<file path="src/rtl/result_tx_scheduler_pkg.sv">
// result_tx_scheduler shared types and constants.
// RESULT_TX_SYNC_EN adds a sync byte and checksum to each frame.
`ifndef DATA_WIDTH
`define DATA_WIDTH 8
`endif

package result_tx_scheduler_pkg;

  typedef enum logic [1:0] {
    S_IDLE = 2'd0,
    S_ARM  = 2'd1,
    S_WAIT = 2'd2,
    S_DONE = 2'd3
  } state_t;

  localparam logic [7:0] SYNC_BYTE = 8'hA5;

`ifdef RESULT_TX_SYNC_EN
  localparam int FRAME_EXTRA = 2;
`else
  localparam int FRAME_EXTRA = 0;
`endif

  function automatic int idx_width(input int n);
    return (n > 1) ? $clog2(n) : 1;
  endfunction

endpackage

</file>
<file path="src/rtl/result_tx_scheduler_if.sv">
// Handshake bundle between the scheduler, the
// hidden layer outputs and uart_tx.
interface result_tx_scheduler_if #(
  parameter int NUM_NEURONS = 4,
  parameter int DATA_WIDTH  = `DATA_WIDTH
);
  logic                              capture;
  logic [NUM_NEURONS*DATA_WIDTH-1:0] n_in;
  logic                              tx_active;
  logic                              tx_done;
  logic                              clr_overrun;
  logic                              tx_start;
  logic [7:0]                        tx_data;
  logic                              busy;
  logic                              frame_done;
  logic                              overrun;

  modport master (
    input  capture, n_in, tx_active,
    input  tx_done, clr_overrun,
    output tx_start, tx_data, busy,
    output frame_done, overrun
  );

  modport slave (
    output capture, n_in, tx_active,
    output tx_done, clr_overrun,
    input  tx_start, tx_data, busy,
    input  frame_done, overrun
  );
endinterface

</file>
<file path="src/rtl/result_tx_scheduler_tx_byte_selector.sv">
// Picks the frame byte at i_byte_idx from the snapshot.
// RESULT_TX_SYNC_EN adds sync (idx 0) and checksum (last).
module result_tx_scheduler_tx_byte_selector
  import result_tx_scheduler_pkg::*;
#(
  parameter int NUM_NEURONS = 4,
  parameter int DATA_WIDTH  = `DATA_WIDTH,
  parameter int IDX_W       = 2
) (
  input  logic [NUM_NEURONS*DATA_WIDTH-1:0] i_snapshot,
  input  logic [IDX_W-1:0]                  i_byte_idx,
  output logic [7:0]                        o_byte
);
  localparam int NB = NUM_NEURONS * (DATA_WIDTH / 8);

  logic [7:0] w_byte;

`ifdef RESULT_TX_SYNC_EN
  logic [7:0] w_sum;

  // sync, payload or mod-256 payload checksum
  always_comb begin
    w_sum  = '0;
    w_byte = '0;
    for (int k = 0; k < NB; k++)
      w_sum = w_sum + i_snapshot[k*8 +: 8];
    if (i_byte_idx == '0)
      w_byte = SYNC_BYTE;
    else if (i_byte_idx == IDX_W'(NB + 1))
      w_byte = w_sum;
    else
      for (int k = 0; k < NB; k++)
        if (i_byte_idx == IDX_W'(k + 1))
          w_byte = i_snapshot[k*8 +: 8];
  end
`else
  // neuron-major, LSB-first payload byte
  always_comb begin
    w_byte = '0;
    for (int k = 0; k < NB; k++)
      if (i_byte_idx == IDX_W'(k))
        w_byte = i_snapshot[k*8 +: 8];
  end
`endif

  assign o_byte = w_byte;
endmodule

</file>
<file path="src/rtl/result_tx_scheduler.sv">
// Snapshots neuron outputs and feeds them to uart_tx.
// RESULT_TX_SYNC_EN frames them with sync and checksum.
module result_tx_scheduler
  import result_tx_scheduler_pkg::*;
#(
  parameter int NUM_NEURONS = 4,
  parameter int DATA_WIDTH  = `DATA_WIDTH
) (
  input logic                   clk,
  input logic                   reset,
  result_tx_scheduler_if.master bus
);
  localparam int BYTES_PER_WORD = DATA_WIDTH / 8;
  localparam int NB = NUM_NEURONS * BYTES_PER_WORD;
  localparam int FRAME_LEN = NB + FRAME_EXTRA;
  localparam int IDX_W = idx_width(FRAME_LEN);
  localparam int SW = NUM_NEURONS * DATA_WIDTH;
  localparam logic [IDX_W-1:0] LAST_IDX =
    IDX_W'(FRAME_LEN - 1);

  state_t           r_state;
  logic [IDX_W-1:0] r_byte_idx;
  logic [SW-1:0]    r_snapshot;
  logic             r_tx_start;
  logic [7:0]       r_tx_data;
  logic             r_busy;
  logic             r_frame_done;
  logic             r_overrun;
  logic [7:0]       w_byte;

  result_tx_scheduler_tx_byte_selector #(
    .NUM_NEURONS (NUM_NEURONS),
    .DATA_WIDTH  (DATA_WIDTH),
    .IDX_W       (IDX_W)
  ) u_sel (
    .i_snapshot (r_snapshot),
    .i_byte_idx (r_byte_idx),
    .o_byte     (w_byte)
  );

  // frame FSM with registered handshake outputs
  always_ff @(posedge clk) begin
    if (reset) begin
      r_state      <= S_IDLE;
      r_byte_idx   <= '0;
      r_snapshot   <= '0;
      r_tx_start   <= 1'b0;
      r_tx_data    <= '0;
      r_busy       <= 1'b0;
      r_frame_done <= 1'b0;
      r_overrun    <= 1'b0;
    end else begin
      r_tx_start   <= 1'b0;
      r_frame_done <= 1'b0;
      if (bus.capture && r_state != S_IDLE)
        r_overrun <= 1'b1;
      else if (bus.clr_overrun)
        r_overrun <= 1'b0;
      unique case (r_state)
        S_IDLE: begin
          if (bus.capture) begin
            r_snapshot <= bus.n_in;
            r_byte_idx <= '0;
            r_busy     <= 1'b1;
            r_state    <= S_ARM;
          end
        end
        S_ARM: begin
          if (!bus.tx_active) begin
            r_tx_start <= 1'b1;
            r_tx_data  <= w_byte;
            r_state    <= S_WAIT;
          end
        end
        S_WAIT: begin
          if (bus.tx_done) begin
            if (r_byte_idx == LAST_IDX) begin
              r_frame_done <= 1'b1;
              r_state      <= S_DONE;
            end else begin
              r_byte_idx <= r_byte_idx + IDX_W'(1);
              r_state    <= S_ARM;
            end
          end
        end
        S_DONE: begin
          r_busy  <= 1'b0;
          r_state <= S_IDLE;
        end
        default: r_state <= S_IDLE;
      endcase
    end
  end

  assign bus.tx_start   = r_tx_start;
  assign bus.tx_data    = r_tx_data;
  assign bus.busy       = r_busy;
  assign bus.frame_done = r_frame_done;
  assign bus.overrun    = r_overrun;
endmodule
</file>
<file path="src/flat_wrapper.sv">
// flat-port wrapper written by rule: the top's interface ports become plain ports
module result_tx_scheduler_flat import result_tx_scheduler_pkg::*;
#(
  parameter int NUM_NEURONS = 4,
  parameter int DATA_WIDTH  = `DATA_WIDTH
)
  (clk, reset, bus_capture, bus_n_in, bus_tx_active, bus_tx_done, bus_clr_overrun, bus_tx_start, bus_tx_data, bus_busy, bus_frame_done, bus_overrun);
  result_tx_scheduler_if #(.NUM_NEURONS(NUM_NEURONS), .DATA_WIDTH(DATA_WIDTH)) bus_i ();
  input logic clk;
  input logic reset;
  input wire logic [$bits(bus_i.capture)-1:0] bus_capture;
  input wire logic [$bits(bus_i.n_in)-1:0] bus_n_in;
  input wire logic [$bits(bus_i.tx_active)-1:0] bus_tx_active;
  input wire logic [$bits(bus_i.tx_done)-1:0] bus_tx_done;
  input wire logic [$bits(bus_i.clr_overrun)-1:0] bus_clr_overrun;
  output wire logic [$bits(bus_i.tx_start)-1:0] bus_tx_start;
  output wire logic [$bits(bus_i.tx_data)-1:0] bus_tx_data;
  output wire logic [$bits(bus_i.busy)-1:0] bus_busy;
  output wire logic [$bits(bus_i.frame_done)-1:0] bus_frame_done;
  output wire logic [$bits(bus_i.overrun)-1:0] bus_overrun;
  assign bus_i.capture = bus_capture;
  assign bus_i.n_in = bus_n_in;
  assign bus_i.tx_active = bus_tx_active;
  assign bus_i.tx_done = bus_tx_done;
  assign bus_i.clr_overrun = bus_clr_overrun;
  assign bus_tx_start = bus_i.tx_start;
  assign bus_tx_data = bus_i.tx_data;
  assign bus_busy = bus_i.busy;
  assign bus_frame_done = bus_i.frame_done;
  assign bus_overrun = bus_i.overrun;
  result_tx_scheduler #(.NUM_NEURONS(NUM_NEURONS), .DATA_WIDTH(DATA_WIDTH)) u_core (.clk(clk), .reset(reset), .bus(bus_i));
endmodule
</file>
<file path="config.mk">
export PLATFORM = asap7
export DESIGN_NAME = result_tx_scheduler_flat
export DESIGN_NICKNAME = d
export VERILOG_FILES = /design/src/rtl/result_tx_scheduler_pkg.sv /design/src/rtl/result_tx_scheduler_if.sv /design/src/rtl/result_tx_scheduler_tx_byte_selector.sv /design/src/rtl/result_tx_scheduler.sv /design/src/flat_wrapper.sv
export SDC_FILE = /design/constraint.sdc
export NUM_CORES = 1
export LEC_CHECK = 0
export BUFFER_PORTS_ARGS = -buffer_cell BUFx2_ASAP7_75t_R
export CAP_MARGIN = 20
export CORE_MARGIN = 1
export CORE_UTILIZATION = 40
export CORNER = BC
export DETAILED_ROUTE_END_ITERATION = 12
export GPL_ROUTABILITY_DRIVEN = 0
export PLACE_DENSITY_LB_ADDON = 0.08
export SYNTH_ARGS = -nofsm -noshare
export SYNTH_HDL_FRONTEND = slang
export SYNTH_SLANG_ARGS = --single-unit
export TNS_END_PERCENT = 1
</file>
<file path="constraint.sdc">
# times in ps, capacitances in fF
create_clock -name clk -period 290 [get_ports clk]
set_input_delay 29 -clock clk [delete_from_list [all_inputs] [get_ports clk]]
set_output_delay 29 -clock clk [all_outputs]
set_load 3 [all_outputs]
</file>
==> results.json, run 1 <==
{
  "cts-htree-levels": 2,
  "grt_max_degree": 36,
  "path_max_fanout": 35,
  "rsz0062_at_grt": "no",
  "pre_cts_ws_ps": 79.0,
  "dieWidth_um": 11.0,
  "cts_tree": "done",
  "cts_buffers": 5,
  "yosysSeqAreaShare_pct": 43.6,
  "ant_nets": 0,
  "die_h_um": 11.0,
  "r2r_end": "u_core.r_snapshot[25]$_SDFFE_PP0P_",
  "fp.coreArea_um2": 77.0,
  "holdPathStages": 2,
  "netlist_instances": 236,
  "hpwl_um": 411,
  "antenna_cells": 0,
  "maxCapViolCount": 0,
  "hold_viol": 0,
  "layout_min_cycle_time_ps": 212,
  "clk_path_buf_depth": 2,
  "grt_pass1_wl_um": 962,
  "cp_data_required_time_ps": 323,
  "reg2regPathDepth": 5,
  "track_usage_pct": 6.16,
  "leakagePower_nw": 22.2,
  "slew_headroom_pct": 65.0,
  "powerDensity_nw_per_um2": 14700,
  "hold_start": "bus_n_in[21]",
  "status": "finished clean",
  "drc": 0,
  "dr.pass1.iters": 5,
  "fillerInstances": 437,
  "io_pins": 50,
  "synthTopCellsByCount": "OA211x2, DFFHQNx1, NAND2x1",
  "clk_pin_slew_ps": 33,
  "ir_drop_mv": 2.86,
  "final_util_pct": 47.4,
  "setup_viol": 0,
  "synthArstFlopShare_pct": 0,
  "cts_num_sinks": 48,
  "worst_slack_ps": 78.0,
  "grt_pass1_vias": 2126,
  "critPathLaunchType": "register",
  "initial_core_util_pct": 41.7,
  "gr-total-overflow": 0,
  "max_freq_ghz": 4.72,
  "multi_input_area_um2": 14.7,
  "syn_nets": 274,
  "finalSetupTns_ps": 0,
  "synth_seq_cells": 48,
  "finalClockSkew_ps": 4.57,
  "syn_area_um2": 32.1,
  "post-cts-setup-buffers": 0,
  "drive_gt1_share_pct": 50.2,
  "yosysTopAreaCellShare_pct": 43.6,
  "area_growth_pct": 13.7,
  "reg2reg_setup_slack_ps": 78,
  "via_count": 2152,
  "timing.rr.start": "u_core.r_state[1]$_SDFFE_PP0P_",
  "path_class": "register to register",
  "yosysWarnings": 1,
  "synth_cell_types": 23,
  "ys.flop_type": "DFFHQNx1",
  "fin_crit_sh_pct": 73.1,
  "crit_arrival_ps": 245,
  "dp.cells": 334,
  "hp-class": "input pin to register",
  "cts_root_buffer": "BUFx2",
  "avgSynthCellArea_um2": 0.136,
  "synth_area_leaders": "DFFHQNx1, OA211x2, NAND2x1",
  "endpoint_kind": "register",
  "drt-initial-drc-count": 88,
  "dieArea_um2": 120,
  "tightest_slew_ps": 112,
  "synth_most_common_cell": "OA211x2",
  "wl_um": 587,
  "slew_viol_final": 0,
  "vias_per_cell": 6.27,
  "portBuffers": 49,
  "routedWlPerCell_um": 1.71,
  "synth.largest_area_cell": "DFFHQNx1",
  "final_cells": 343,
  "rows": 32,
  "final_net_count": 316,
  "finalInstanceArea_um2": 36.5,
  "min_to": "u_core.r_snapshot[21]$_SDFFE_PP0P_",
  "seq_area_um2": 14.0,
  "dpl_cell_area_um2": 35.7,
  "insertion_delay_ps": 42
}
[stage by stage]
stage	hold slack [ps]	total power, mW
after floorplan	38.7	0.408
after global placement	43.6	0.421
after detailed placement	44.4	0.421
after CTS	3.41	0.539
after global routing	1.29	0.552
final	4.07	0.537
[logic make-up after synthesis]
logic type	share of synthesized area (%)
AND/OR/NAND/NOR	19.9
flip-flops	43.6
buffers and inverters	10.5
AO/OA/AOI/OAI	26.0
[repair_timing]
item,CTS,global route
gates resized for setup,0,0
hold buffers,1,0
hold endpoints to repair,3,0
[flip-flops by register name, indices dropped and copies added, names as in the netlist]
register	cells
u_core.r_state	2
u_core.bus.tx_data	8
u_core.bus.busy	1
u_core.bus.tx_start	1
u_core.r_snapshot	32
u_core.r_byte_idx	2
u_core.bus.frame_done	1
u_core.bus.overrun	1
[metal layers]
metal	share of wire, %	up-vias	global-route usage (%)	wire length, um
M7	0	-	0	0
M5	4.6	0	2.28	27
M2	44	1134	14.0	257
M3	44	101	11.3	261
M4	7.0	29	2.66	41
M6	0	0	0	0
M1	-	888	-	-
[worst max-delay path by stage]
stage	startpoint	endpoint	slack, ps	depth (start not counted)
floorplan	u_core.r_state[0]$_SDFFE_PP0P_	u_core.r_snapshot[16]$_SDFFE_PP0P_	126	6
global placement	u_core.r_byte_idx[1]$_SDFFE_PP0P_	u_core.bus.tx_data[6]$_SDFFE_PP0P_	80	4
detailed placement	u_core.r_byte_idx[1]$_SDFFE_PP0P_	u_core.bus.tx_data[6]$_SDFFE_PP0P_	79	4
CTS	u_core.r_byte_idx[1]$_SDFFE_PP0P_	u_core.bus.tx_data[6]$_SDFFE_PP0P_	78	4
global route	u_core.r_byte_idx[1]$_SDFFE_PP0P_	u_core.bus.tx_data[6]$_SDFFE_PP0P_	71	4
finish	u_core.r_state[1]$_SDFFE_PP0P_	u_core.r_snapshot[25]$_SDFFE_PP0P_	78	5
[placed cells by master, fill, tap and decap left out, types with 3 or more instances in the layout]
cell / netlist / layout
DFFHQNx1: 48 / 48
OR3x1: 4 / 3
BUFx2: 9 / 55
AO21x1: 7 / 7
INVx1: 22 / 22
OA211x2: 54 / 54
OA21x2: 4 / 4
NAND2x1: 44 / 44
OR2x2: 9 / 9
BUFx3: 4 / 3
AND2x2: 4 / 4
NOR2x1: 7 / 7
AOI21x1: 6 / 6
[worst max-delay path: stages (launching register included)]
cell and delay (ps):
DFFHQNx1 66, INVx5 12, OR3x2 44, BUFx6f 30
NAND2x1 15, OA211x2 21
[area by class of cell]
type                       instances  share of cell area (%)
clock inverter                     1                   0.200
sequential                        48                    38.4
clock buffer                       7                    1.64
timing repair buffer              54                    11.1
multi-input combinational        145                    40.4
inverter                          24                    3.16
tap                               64                    5.12
[power breakdown]
group	switching [mW]	internal, mW
clock network	0.0826	0.0421
logic	0.0511	0.0611
registers	0.0191	0.281
(Power assumes the default switching activity.)
==> run 2: changes to the inputs <==
- clock period: 290 -> 210 ps (I/O delays scaled with it)
==> results.json, run 2 (same netlist as run 1, synthesis figures left out) <==
{
  "worst_slack_ps": 10.6,
  "setup_viol": 0,
  "dr_wl_m3_um": 260,
  "hp-class": "input pin to register",
  "dieWidth_um": 11.0,
  "final_net_count": 352,
  "reg2regPathDepth": 5,
  "ant_nets": 0,
  "die_h_um": 11.0,
  "cts_resized": 0,
  "post-cts-setup-buffers": 0,
  "clk_path_buf_depth": 2,
  "leakagePower_nw": 24.4,
  "p_comb_share_pct": 22.3,
  "grt_pass1_vias": 2206,
  "portBuffers": 49,
  "holdPathStages": 3,
  "final_cells": 379,
  "hold_viol": 0,
  "status": "finished clean",
  "power_uw": 770,
  "p_int_uw": 558,
  "endpoint_kind": "register",
  "area_growth_pct": 22.6,
  "critPathSlowestCell": "DFFHQNx1",
  "path_max_fanout": 48,
  "via_count": 2310,
  "crit_chain": "INVx4, OR3x2, BUFx6f, NAND2x1, OA211x2",
  "antenna_cells": 0,
  "min_to": "u_core.r_state[1]$_SDFFE_PP0P_",
  "rows": 32,
  "cp_top_family": "flip-flops",
  "max_freq_ghz": 5.01,
  "clk_pin_slew_ps": 30,
  "maxCapViolCount": 0,
  "finalSetupTns_ps": 0,
  "slowest_delay_ps": 62,
  "finalInstanceArea_um2": 39.3,
  "critPathLaunchType": "register",
  "power.switching_uw": 213,
  "finalClockSkew_ps": 3.93,
  "pre_cts_ws_ps": 29.1,
  "timing.critical_path.buf_inv": 2,
  "dpl_cell_area_um2": 36.1,
  "dr.pass1.iters": 4,
  "slew_headroom_pct": 69.9,
  "cts_buffers": 5,
  "drc": 0,
  "io_pins": 50,
  "fp.coreArea_um2": 77.0,
  "vias_per_cell": 6.09,
  "wl_um": 602,
  "fin_crit_sh_pct": 95.0,
  "hold_start": "reset",
  "top_register": "u_core.r_snapshot",
  "cts_root_buffer": "BUFx2",
  "tightest_slew_ps": 96.3,
  "dieArea_um2": 120,
  "cp_data_required_time_ps": 244,
  "insertion_delay_ps": 42,
  "rsz0062_at_grt": "no",
  "powerDensity_nw_per_um2": 19600,
  "initial_core_util_pct": 41.7,
  "track_usage_pct": 6.30,
  "clockPowerShare_pct": 24.2,
  "r2r_end": "u_core.r_snapshot[31]$_SDFFE_PP0P_",
  "sequentialPowerShare_pct": 53.5,
  "path_class": "register to register",
  "drt-initial-drc-count": 64,
  "final_cell_mix": "BUFx2, OA211x2, DFFHQNx1",
  "crit_arrival_ps": 233,
  "drive_gt1_share_pct": 55.9,
  "cts_num_sinks": 48,
  "layout_min_cycle_time_ps": 199,
  "gr-total-overflow": 0,
  "timing.rr.start": "u_core.r_state[0]$_SDFFE_PP0P_",
  "dp.cells": 337,
  "p_sw_share_pct": 27.6,
  "ir_drop_mv": 4.86,
  "grt_pass1_wl_um": 993,
  "reg2reg_setup_slack_ps": 11,
  "cts_tree": "done",
  "cts-htree-levels": 2,
  "grt_max_degree": 49,
  "wl_m2_um": 272,
  "slew_viol_final": 0,
  "hpwl_um": 416,
  "largest_reg_flops": 32,
  "routedWlPerCell_um": 1.59,
  "wl_m4_um": 38,
  "layout_commonest_cell": "BUFx2"
}
[run 2: cell types whose count changed in the layout (fill, tap and decap cells not counted)]
cell    change
BUFx2      +34
BUFx4f      -2
BUFx6f      +2
BUFx12      +1
BUFx3       +1
[run 2: worst reg2reg max path: cells and delay by family (launching register included)]
family	cells	stage delay (ps)
buffers and inverters	2	34
AOI/OAI and AO/OA	1	22
and+or+nand+nor	2	75
DFF	1	62
[run 2: per-layer routing]
| layer | share of wire, % | global-route usage, % | up-vias |
|---|---|---|---|
| M4 | 6.3 | 2.53 | 28 |
| M6 | 0 | 0 | 0 |
| M2 | 45 | 14.8 | 1223 |
| M1 | - | - | 960 |
| M5 | 5.0 | 2.59 | 0 |
| M7 | 0 | 0 | - |
| M3 | 43 | 11.1 | 99 |
[run 2: worst max-delay path by stage]
stage | from | endpoint | slack, ps | cells after the start
after floorplan | u_core.r_state[0]$_SDFFE_PP0P_ | u_core.r_snapshot[16]$_SDFFE_PP0P_ | 46 | 6
after global placement | u_core.r_state[0]$_SDFFE_PP0P_ | u_core.r_snapshot[28]$_SDFFE_PP0P_ | 28 | 5
after detailed placement | u_core.r_state[0]$_SDFFE_PP0P_ | u_core.r_snapshot[15]$_SDFFE_PP0P_ | 29 | 5
after CTS | u_core.r_state[0]$_SDFFE_PP0P_ | u_core.r_snapshot[15]$_SDFFE_PP0P_ | 29 | 5
after global routing | u_core.r_state[0]$_SDFFE_PP0P_ | u_core.r_snapshot[20]$_SDFFE_PP0P_ | 19 | 5
final | u_core.r_state[0]$_SDFFE_PP0P_ | u_core.r_snapshot[31]$_SDFFE_PP0P_ | 11 | 5
[run 2: through the flow]
step                      hold slack, ps  util, %
final                               1.55     51.1
after CTS                          0.193     51.1
after global placement              36.1     46.9
after global routing               0.393     51.1
after detailed placement            35.7     46.9
after floorplan                     30.7        -
[run 2: final cells by class]
class | count | area [um^2]
clock buffer | 7 | 0.671
clock inverter | 1 | 0.0729
fill | 442 | 37.6
inverter | 24 | 1.15
multi-input combinational | 145 | 14.7
sequential | 48 | 14.0
tap | 64 | 1.87
timing repair buffer | 90 | 6.84
[run 2: timing repair]
action	CTS	global route
hold endpoints to repair	37	0
endpoints found under the setup margin	0	0
hold buffers	34	0
[run 2: power groups by stage]
| stage | logic [mW] | registers (mW) | clock network, mW |
|---|---|---|---|
| 3_3_place_gp | 0.158 | 0.426 | 0 |
| 6_report | 0.172 | 0.412 | 0.186 |
| 4_1_cts | 0.172 | 0.413 | 0.189 |
| 2_1_floorplan | 0.141 | 0.422 | 0 |
| 5_1_grt | 0.180 | 0.415 | 0.197 |
| 3_5_place_dp | 0.157 | 0.426 | 0 |
==> run 3: changes to the inputs <==
- ABC_AREA: unset -> 1
- CORE_MARGIN: 1 -> unset
==> results.json, run 3 <==
{
  "largest_reg_flops": 32,
  "dr_wl_m3_um": 300,
  "path_class": "register to register",
  "insertion_delay_ps": 42,
  "leakagePower_nw": 24.1,
  "via_count": 2339,
  "pre_cts_ws_ps": 35.8,
  "tightest_slew_ps": 127,
  "crit_chain": "NAND2x2, NOR2x2, INVx4, OA21x2",
  "cts-htree-levels": 2,
  "finalInstanceArea_um2": 42.2,
  "layout_commonest_cell": "BUFx2",
  "final_net_count": 383,
  "ys.flop_type": "DFFHQNx1",
  "hp-class": "input pin to register",
  "dp.cells": 360,
  "track_usage_pct": 6.28,
  "clk_path_buf_depth": 2,
  "area_growth_pct": 24.4,
  "setup_viol": 0,
  "powerDensity_nw_per_um2": 20900,
  "syn_nets": 293,
  "dr.pass1.iters": 2,
  "netlist_instances": 255,
  "finalClockSkew_ps": 3.66,
  "worst_slack_ps": 29.3,
  "fp.coreArea_um2": 81.8,
  "holdPathStages": 3,
  "cts_root_buffer": "BUFx2",
  "wl_m2_um": 266,
  "portBuffers": 49,
  "timing.rr.start": "u_core.r_state[1]$_SDFFE_PP0P_",
  "avgSynthCellArea_um2": 0.133,
  "critPathLaunchType": "register",
  "final_cell_mix": "BUFx2, OA21x2, DFFHQNx1",
  "routedWlPerCell_um": 1.53,
  "endpoint_kind": "register",
  "drive_gt1_share_pct": 51.4,
  "hold_start": "bus_n_in[27]",
  "ir_drop_mv": 4.67,
  "synthArstFlopShare_pct": 0,
  "dpl_cell_area_um2": 38.0,
  "grt_max_degree": 49,
  "dieWidth_um": 11.2,
  "cts_num_sinks": 48,
  "hold_viol": 0,
  "antenna_cells": 0,
  "die_h_um": 11.2,
  "wl_um": 629,
  "initial_core_util_pct": 41.5,
  "hold_ws_ps": 2.73,
  "gr-total-overflow": 0,
  "maxCapViolCount": 0,
  "io_pins": 50,
  "synth_comb_area_leader": "compound AO/OA/AOI/OAI gates",
  "grt_pass1_wl_um": 992,
  "final_util_pct": 51.6,
  "synth_compound_area_share_pct": 35.1,
  "clk_pin_slew_ps": 32,
  "ant_nets": 0,
  "max_freq_ghz": 5.53,
  "synth_cell_types": 24,
  "synth_area_leaders": "DFFHQNx1, OA21x2, AOI21x1",
  "synthXorXnorAreaFrac_pct": 0.473,
  "synthTopCellsByCount": "OA21x2, DFFHQNx1, INVx1",
  "fin_crit_sh_pct": 86.1,
  "dieArea_um2": 126,
  "yosysTopAreaCellShare_pct": 41.2,
  "path_max_fanout": 48,
  "status": "finished clean",
  "drc": 0,
  "rsz0062_at_grt": "no",
  "slew_headroom_pct": 60.5,
  "r2r_end": "u_core.r_snapshot[4]$_SDFFE_PP0P_",
  "synth_most_common_cell": "OA21x2",
  "final_cells": 412,
  "cp_data_required_time_ps": 243,
  "synth.largest_area_cell": "DFFHQNx1",
  "yosysSeqAreaShare_pct": 41.2,
  "drt-initial-drc-count": 46,
  "top_register": "u_core.r_snapshot",
  "min_to": "u_core.r_snapshot[27]$_SDFFE_PP0P_",
  "layout_min_cycle_time_ps": 181,
  "slew_viol_final": 0,
  "critPathSlowestCell": "DFFHQNx1",
  "yosys.area_share.simple_pct": 12.0,
  "cts_tree": "done",
  "syn_area_um2": 33.9,
  "hpwl_um": 440,
  "yosysWarnings": 1,
  "synth_seq_cells": 48,
  "slowest_delay_ps": 63,
  "crit_arrival_ps": 214,
  "reg2reg_setup_slack_ps": 29,
  "wl_m4_um": 33,
  "power_uw": 881,
  "cts_buffers": 5,
  "vias_per_cell": 5.68,
  "grt_pass1_vias": 2225,
  "reg2regPathDepth": 4,
  "rows": 33,
  "finalSetupTns_ps": 0,
  "synthAdderAreaFrac_pct": 0
}
run 3: cell count changes after synthesis, sizes merged, moves of 3 or more:
cell,change
AOI211,+7
AO21,+4
INV,+17
OR2,-9
AND2,+4
NAND2,-38
OAI21,+4
AOI21,+21
BUF,-3
OR3,-5
OA21,+54
NAND3,+4
OA211,-54
NOR2,+12
run 3: per-layer routing:
metal	vias up	global-route usage [%]	part of all wire, %
M1	1012	-	-
M2	1219	13.5	42
M3	77	12.5	48
M4	31	2.45	5.2
M5	0	2.28	4.6
M6	0	0	0
M7	-	0	0
run 3: layout make-up:
class | count | area [um^2]
Timing Repair Buffer | 99 | 7.30
Multi-Input combinational cell | 150 | 16.1
Fill cell | 454 | 39.6
Inverter | 41 | 1.85
Clock buffer | 8 | 0.991
Tap cell | 66 | 1.92
Sequential cell | 48 | 14.0
run 3: report_power, final:
part           switching (mW)  total (mW)  internal (mW)  leakage (nW)
clock network           0.114       0.228          0.113         0.805
logic                   0.113       0.227          0.114          15.5
registers              0.0248       0.426          0.401          7.77
total                   0.252       0.881          0.628          24.1
run 3: how the worst max path moves through the flow:
stage | from | to | slack [ps] | cells past startpoint
after floorplan | u_core.r_state[0]$_SDFFE_PP0P_ | u_core.r_snapshot[16]$_SDFFE_PP0P_ | 58 | 7
after global placement | u_core.r_state[1]$_SDFFE_PP0P_ | u_core.r_snapshot[17]$_SDFFE_PP0P_ | 37 | 4
after detailed placement | u_core.r_state[1]$_SDFFE_PP0P_ | u_core.r_snapshot[5]$_SDFFE_PP0P_ | 36 | 4
after CTS | u_core.r_state[1]$_SDFFE_PP0P_ | u_core.r_snapshot[23]$_SDFFE_PP0P_ | 34 | 5
after global routing | u_core.r_state[1]$_SDFFE_PP0P_ | u_core.r_snapshot[6]$_SDFFE_PP0P_ | 26 | 4
final | u_core.r_state[1]$_SDFFE_PP0P_ | u_core.r_snapshot[4]$_SDFFE_PP0P_ | 29 | 4
run 3: kinds of logic after synthesis:
kind of cell / after synthesis
AO/OA/AOI/OAI: 108
buffers and inverters: 57
flip-flops: 48
AND/OR/NAND/NOR: 41
XOR/XNOR: 1
run 3: timing repair:
item | in CTS | in global routing
setup buffers | 0 | 0
hold endpoints to repair | 33 | 10
hold buffers | 34 | 10
resized for setup | 0 | 0
run 3: worst max-delay path: cells and delay by family, from the launching register on:
family / cells / cell delay, ps
DFF: 1 / 63
AOI/OAI and AO/OA: 1 / 28
buffers and inverters: 1 / 28
and+or+nand+nor: 2 / 35
